==> src/rtl/miriscv_rvfi_trace_buffer.sv <==
// Elastic FIFO between the miriscv RVFI retirement port and the trace consumer.
// Optional rvfi_order continuity checker enabled by `define MIRISCV_TRACE_ORDER_CHECK_EN.
module miriscv_rvfi_trace_buffer #(
  parameter int DEPTH      = 8,
  parameter int DROP_CNT_W = 16
) (
  input  logic                       clk_i,
  input  logic                       arstn_i,
  input  logic                       rvfi_valid_i,
  input  logic [63:0]                rvfi_order_i,
  input  logic [31:0]                rvfi_insn_i,
  input  logic                       rvfi_trap_i,
  input  logic [31:0]                rvfi_pc_rdata_i,
  input  logic [31:0]                rvfi_pc_wdata_i,
  input  logic [4:0]                 rvfi_rd_addr_i,
  input  logic [31:0]                rvfi_rd_wdata_i,
  output logic                       trace_valid_o,
  input  logic                       trace_ready_i,
  output logic [63:0]                trace_order_o,
  output logic [31:0]                trace_insn_o,
  output logic                       trace_trap_o,
  output logic [31:0]                trace_pc_rdata_o,
  output logic [31:0]                trace_pc_wdata_o,
  output logic [4:0]                 trace_rd_addr_o,
  output logic [31:0]                trace_rd_wdata_o,
  output logic [$clog2(DEPTH):0]     count_o,
  output logic                       almost_full_o,
  output logic                       overflow_o,
  output logic [DROP_CNT_W-1:0]      drop_cnt_o,
  output logic                       order_err_o,
  output logic [63:0]                order_err_val_o
);

  localparam int PTR_W = $clog2(DEPTH);
  localparam int CNT_W = PTR_W + 1;
  localparam int PKT_W = 64 + 32 + 1 + 32 + 32 + 5 + 32;
  localparam logic [CNT_W-1:0] FULL_CNT = CNT_W'(DEPTH);
  localparam logic [CNT_W-1:0] AF_CNT   = CNT_W'(DEPTH - 1);

  function automatic logic [DROP_CNT_W-1:0] sat_inc(input logic [DROP_CNT_W-1:0] v);
    return (&v) ? v : v + DROP_CNT_W'(1);
  endfunction

  logic [PKT_W-1:0] mem [DEPTH];
  logic [PKT_W-1:0] pkt_in;
  logic [PKT_W-1:0] head_pkt;
  logic [PTR_W-1:0] wr_ptr;
  logic [PTR_W-1:0] rd_ptr;
  logic [CNT_W-1:0] count;
  logic             full;
  logic             push;
  logic             pop;

  assign full  = (count == FULL_CNT);
  assign pop   = trace_valid_o && trace_ready_i;
  assign push  = rvfi_valid_i && (!full || pop);

  assign pkt_in = {rvfi_order_i, rvfi_insn_i, rvfi_trap_i, rvfi_pc_rdata_i,
                   rvfi_pc_wdata_i, rvfi_rd_addr_i, rvfi_rd_wdata_i};

  // Storage write: data path carries no reset; empty slots are masked on read.
  always_ff @(posedge clk_i) begin
    if (push) mem[wr_ptr] <= pkt_in;
  end

  // Control: pointers, occupancy and drop accounting.
  always_ff @(posedge clk_i or negedge arstn_i) begin
    if (!arstn_i) begin
      wr_ptr     <= '0;
      rd_ptr     <= '0;
      count      <= '0;
      overflow_o <= 1'b0;
      drop_cnt_o <= '0;
    end else begin
      if (push) wr_ptr <= wr_ptr + PTR_W'(1);
      if (pop)  rd_ptr <= rd_ptr + PTR_W'(1);
      case ({push, pop})
        2'b10:   count <= count + CNT_W'(1);
        2'b01:   count <= count - CNT_W'(1);
        default: count <= count;
      endcase
      if (rvfi_valid_i && !push) begin
        overflow_o <= 1'b1;
        drop_cnt_o <= sat_inc(drop_cnt_o);
      end
    end
  end

  assign count_o       = count;
  assign trace_valid_o = (count != '0);
  assign almost_full_o = (count >= AF_CNT);

  // Head entry is forced to zero while empty so reset clears the visible packet at once.
  assign head_pkt = trace_valid_o ? mem[rd_ptr] : '0;
  assign {trace_order_o, trace_insn_o, trace_trap_o, trace_pc_rdata_o,
          trace_pc_wdata_o, trace_rd_addr_o, trace_rd_wdata_o} = head_pkt;

`ifdef MIRISCV_TRACE_ORDER_CHECK_EN
  logic [63:0] exp_order;

  // Every retirement strobe is checked, including ones the FIFO drops.
  always_ff @(posedge clk_i or negedge arstn_i) begin
    if (!arstn_i) begin
      exp_order       <= '0;
      order_err_o     <= 1'b0;
      order_err_val_o <= '0;
    end else if (rvfi_valid_i) begin
      if ((rvfi_order_i != exp_order) && !order_err_o) begin
        order_err_o     <= 1'b1;
        order_err_val_o <= rvfi_order_i;
      end
      exp_order <= rvfi_order_i + 64'd1;
    end
  end
`else
  assign order_err_o     = 1'b0;
  assign order_err_val_o = '0;
`endif

endmodule

==> config.mk <==
export PLATFORM = asap7
export DESIGN_NAME = miriscv_rvfi_trace_buffer
export DESIGN_NICKNAME = d
export VERILOG_FILES = /design/src/rtl/miriscv_rvfi_trace_buffer.sv
export SDC_FILE = /design/constraint.sdc
export NUM_CORES = 2
export LEC_CHECK = 0
export ABC_AREA = 1
export BUFFER_PORTS_ARGS = -buffer_cell BUFx2_ASAP7_75t_R
export CORE_UTILIZATION = 30
export CORNER = TC
export DETAILED_ROUTE_END_ITERATION = 16
export GPL_TIMING_DRIVEN = 0
export HOLD_SLACK_MARGIN = 15.0
export PLACE_DENSITY_LB_ADDON = 0.1
export SLEW_MARGIN = 20
export SYNTH_ARGS = -nofsm -noshare
export SYNTH_HDL_FRONTEND = slang
export SYNTH_SLANG_ARGS = --single-unit
export TNS_END_PERCENT = 50
==> constraint.sdc <==
# times in ps, capacitances in fF
create_clock -name clk_i -period 330 [get_ports clk_i]
set_input_delay 49.5 -clock clk_i [delete_from_list [all_inputs] [get_ports clk_i]]
set_output_delay 49.5 -clock clk_i [all_outputs]
set_load 1 [all_outputs]
==> summary by stage <==
Route
The first TritonRoute pass finished after 5 iterations. The total DRC errors in the routed layout is 0. After detailed routing, the M4 layer carries 2460 um of wire.

The via count is 80700. Dividing the detail-routed via count by the number of cells gives between 8 and 9. After detailed routing, the average wire length per cell comes to 3.76 um. The detail route stage leaves a number of antenna-violating nets equal to 0. After detailed routing, the total wire length is 37800 um. The count of routing violations after the opening detailed-route iteration is approximately 1300.

The sum of routed wire segments on M2 is roughly 16000 um. In the detailed route, the total length drawn on M3 is 18300 um.

Timing
The setup clock skew after layout is 15.4 ps. Setup repair after global routing could not meet its margin everywhere. The final number of max-transition violations is 0. The number of failing hold endpoints at the final stage is 0. The peak clock frequency supported by timing is approximately 2 GHz.

Of the available clock period, the critical path in the final layout requires 152%. The number of setup violations in the final report is 1786. The hold slack is 37.9 ps.

The measured slew at the worst slew-check pin is about 170 ps. In this run the tightest slew margin relative to its limit is between 40% and 50%. The final setup slack of the worst path is -171 ps. The routed design could run at a clock period as short as ~500 ps. The aggregate negative setup slack is -154165 ps.

Finish
The area growth from synthesis to layout is 20.1%. In the final layout, flip-flops and latches occupy between 400 and 500 um2. Cells with a size suffix above 1 make up 33.3% of the layout. The repair_antennas step left the layout with diodes totalling 0. The final instance area is 0.00127 mm2. The number of fill cells is 16900. In the layout the commonest cells are AO21x1_ASAP7_75t_R (1637), DFFHQNx1_ASAP7_75t_R (1584), BUFx2_ASAP7_75t_R (1540).

In the final design database the tool counted 9513 nets. Measured on the finished design, the core utilization comes to 36.2%. The library cell used most frequently in the layout, excluding fill and tap cells, is AO21x1_ASAP7_75t_R. Summing all multi-input logic gate instances after layout gives 512 um2.

Placement
The half-perimeter wire length after placement is 26100 um. The number of buffers added on ports is 224. The congestion estimate from routability-driven global placement came to 0.568. In this run the cell area measured after placement is between 0.001 and 0.0015 mm2.

Logic synthesis
Summing the sequential cell areas from Yosys gives 44.8% of the chip area. The count of mapped cells out of synthesis is 7787. The average instance area after synthesis is between 0.1 and 0.15 um2. Summing every instance area after synthesis gives 0.00105 mm2. After synthesis, the share of flip-flops with an asynchronous set or reset is 1.68%. Counting distinct cell types in the post-synthesis netlist gives 29. The most used flip-flop cell after synthesis is DFFHQNx1_ASAP7_75t_R. The synthesized design contains 1611 register bits.

The count of yosys warnings during synthesis is 1.

Power
VDD sags by at most about 11 mV. Of the total power, the clock network draws 16.1%. In this run the power density over the cells is 29500 mW/mm2.

Cell internal power was estimated by the tool at 0.0242 W. Summed over all nets, the switching power comes to between 0.01 and 0.015 W. Net switching is 35.2% of the power. The fraction of power consumed by sequential logic is between 30% and 40%.

The overall power after layout is 0.0373 W. The combinational power share is a little under half. The standby leakage power is 1110 nW.

Global routing
Global routing consumed, over all layers together, 11.5% of the routing resources. The via count of the first global-routing pass came to 70400. The total congestion overflow is 0.

Entering global routing, the biggest net connects 28 pins. The first-pass GRT wire length is 51000 um.

Clock network
The clock passes through at most 4 buffers. The clock insertion delay at the later pin of the skew report is 130 ps. The master cell of the clock root buffer is BUFx16f_ASAP7_75t_R. The number of clock buffers added by TritonCTS is 102. TritonCTS built the clock tree.

The count of clock tree sinks is 1611. CTS built an H-tree with a depth of 3. The clock-pin transition on the worst setup and hold timing paths is 17 ps.

Critical path
The critical path is of the flop to output port type. The reg-to-reg startpoint is count_o[2]. The worst setup path is launched from a flop.

The endpoint required time on the critical path is roughly 280 ps. In this run the worst path has a maximum fanout of 13. The timing startpoint of the critical path is rd_ptr[1].

For the worst setup path, the data arrival time is around 450 ps. The worst setup path is captured at an output port.

Outcome
The final reports fail on negative setup slack. The run finished, with violations left.

Floorplan
The core region is 0.00350 mm2. Pin placement for this block handled 488 I/O pins. The placement row count is 219.

The initial utilization of the core area, before any placement, comes to 30.1%. From left edge to right edge, the die measures 61.3 um. The area of the die is 0.00375 mm2.

The overall die height is between 60 and 70 um.

Worst hold path
The startpoint identified for the worst hold timing path is rvfi_insn_i[5]. The worst min-delay path category is primary input to flop.

Job
The tool flagged a number of max-cap violations equal to 0.
## power groups by stage
stage / logic [W] / clock network [W] / registers, W
floorplan: 0.0117 / 0 / 0.0135
finish: 0.0178 / 0.00601 / 0.0135
global placement: 0.0157 / 0 / 0.0136
CTS: 0.0175 / 0.00605 / 0.0135
global route: 0.0187 / 0.00623 / 0.0136
detailed placement: 0.0157 / 0 / 0.0137
## registers in the layout, summed over array words and instances, names as in the netlist
| name | count |
|---|---|
| count_o | 4 |
| drop_cnt_o | 16 |
| mem | 1584 |
| overflow_o | 1 |
| rd_ptr | 3 |
| wr_ptr | 3 |
## cell families (layout without fill, tap and decap cells)
group	after synthesis	after routing	synth area share, %
AND/OR/NAND/NOR	1999	1999	16.7
other	2	92	0.00830
AO/OA/AOI/OAI	3205	3205	31.3
XOR/XNOR	14	14	0.213
flip-flops	1611	1611	44.8
buffers and inverters	955	2467	6.95
adder cells (fa/ha/maj)	1	1	0.0194
## repair_timing
| item | CTS | global route |
|---|---|---|
| setup buffers | 39 | 18 |
| hold endpoints to repair | 1636 | 0 |
| resized for setup | 828 | 186 |
| pin swaps | 94 | 84 |
| gates cloned | 37 | 11 |
| hold buffers | 1008 | 0 |
| endpoints found under the setup margin | 1792 | 1800 |
## per-layer routing
layer	vias to the layer above	part of all wire [%]	track usage [%]
M7	-	0	0
M5	2	1.9	1.53
M3	4064	48	23.8
M4	521	6.5	2.27
M1	29300	-	-
M2	46900	43	28.4
M6	0	0	0
## layout make-up
type	instances	share of cell area, %
clock inverter	28	0.245
clock buffer	155	4.29
tie	92	0.318
timing repair inverter	1	0.00691
timing repair buffer	1333	8.62
sequential	1611	37.3
tap	659	1.52
buffer	909	7.14
multi-input combinational	5219	40.4
inverter	41	0.181
## through the flow
stage               cells  setup slack [ps]
finish              10000              -171
global route        10000              -192
CTS                 10000              -189
detailed placement   8760              -217
global placement     8760              -213
floorplan            7877              7.11
## final timing paths
path | endpoint | slack, ps | cells past startpoint
setup / recovery | trace_rd_addr_o[1] | -171 | 8
hold / removal | mem[4][107] | 38 | 6
setup reg to reg | mem[1][174] | -106 | 10
hold reg to reg | mem[1][76] | 51 | 1
max in group asynchronous | wr_ptr[2] | 226 | 8
min in group asynchronous | drop_cnt_o[13] | 52 | 8
## cells in the mapped netlist, drive strengths merged (13+ instances only)
| cell | n | area share, % |
|---|---|---|
| AO21 | 1644 | 14 |
| INV | 41 | 0.17 |
| AND3 | 99 | 0.83 |
| OA211 | 56 | 0.62 |
| OA21 | 552 | 5.3 |
| BUF | 914 | 6.8 |
| DFFASRHQN | 27 | 0.97 |
| XOR2 | 13 | 0.20 |
| DFFHQN | 1584 | 44 |
| OAI21 | 801 | 8.9 |
| OR3 | 191 | 1.6 |
| AOI221 | 142 | 2.7 |
| NOR2 | 880 | 7.4 |
| NAND2 | 820 | 6.8 |
## worst max-delay path, stage by stage, from the launching register on
cell and delay [ps]:
DFFASRHQNx1_ASAP7_75t_R 71, BUFx10_ASAP7_75t_R 35, BUFx3_ASAP7_75t_R 23, BUFx12f_ASAP7_75t_R 21, BUFx6f_ASAP7_75t_R 40, OR3x1_ASAP7_75t_R 32, AND3x1_ASAP7_75t_R 19, AOI221x1_ASAP7_75t_R 26
BUFx2_ASAP7_75t_R 28
No activity file was read; power rests on OpenSTA's default activity.
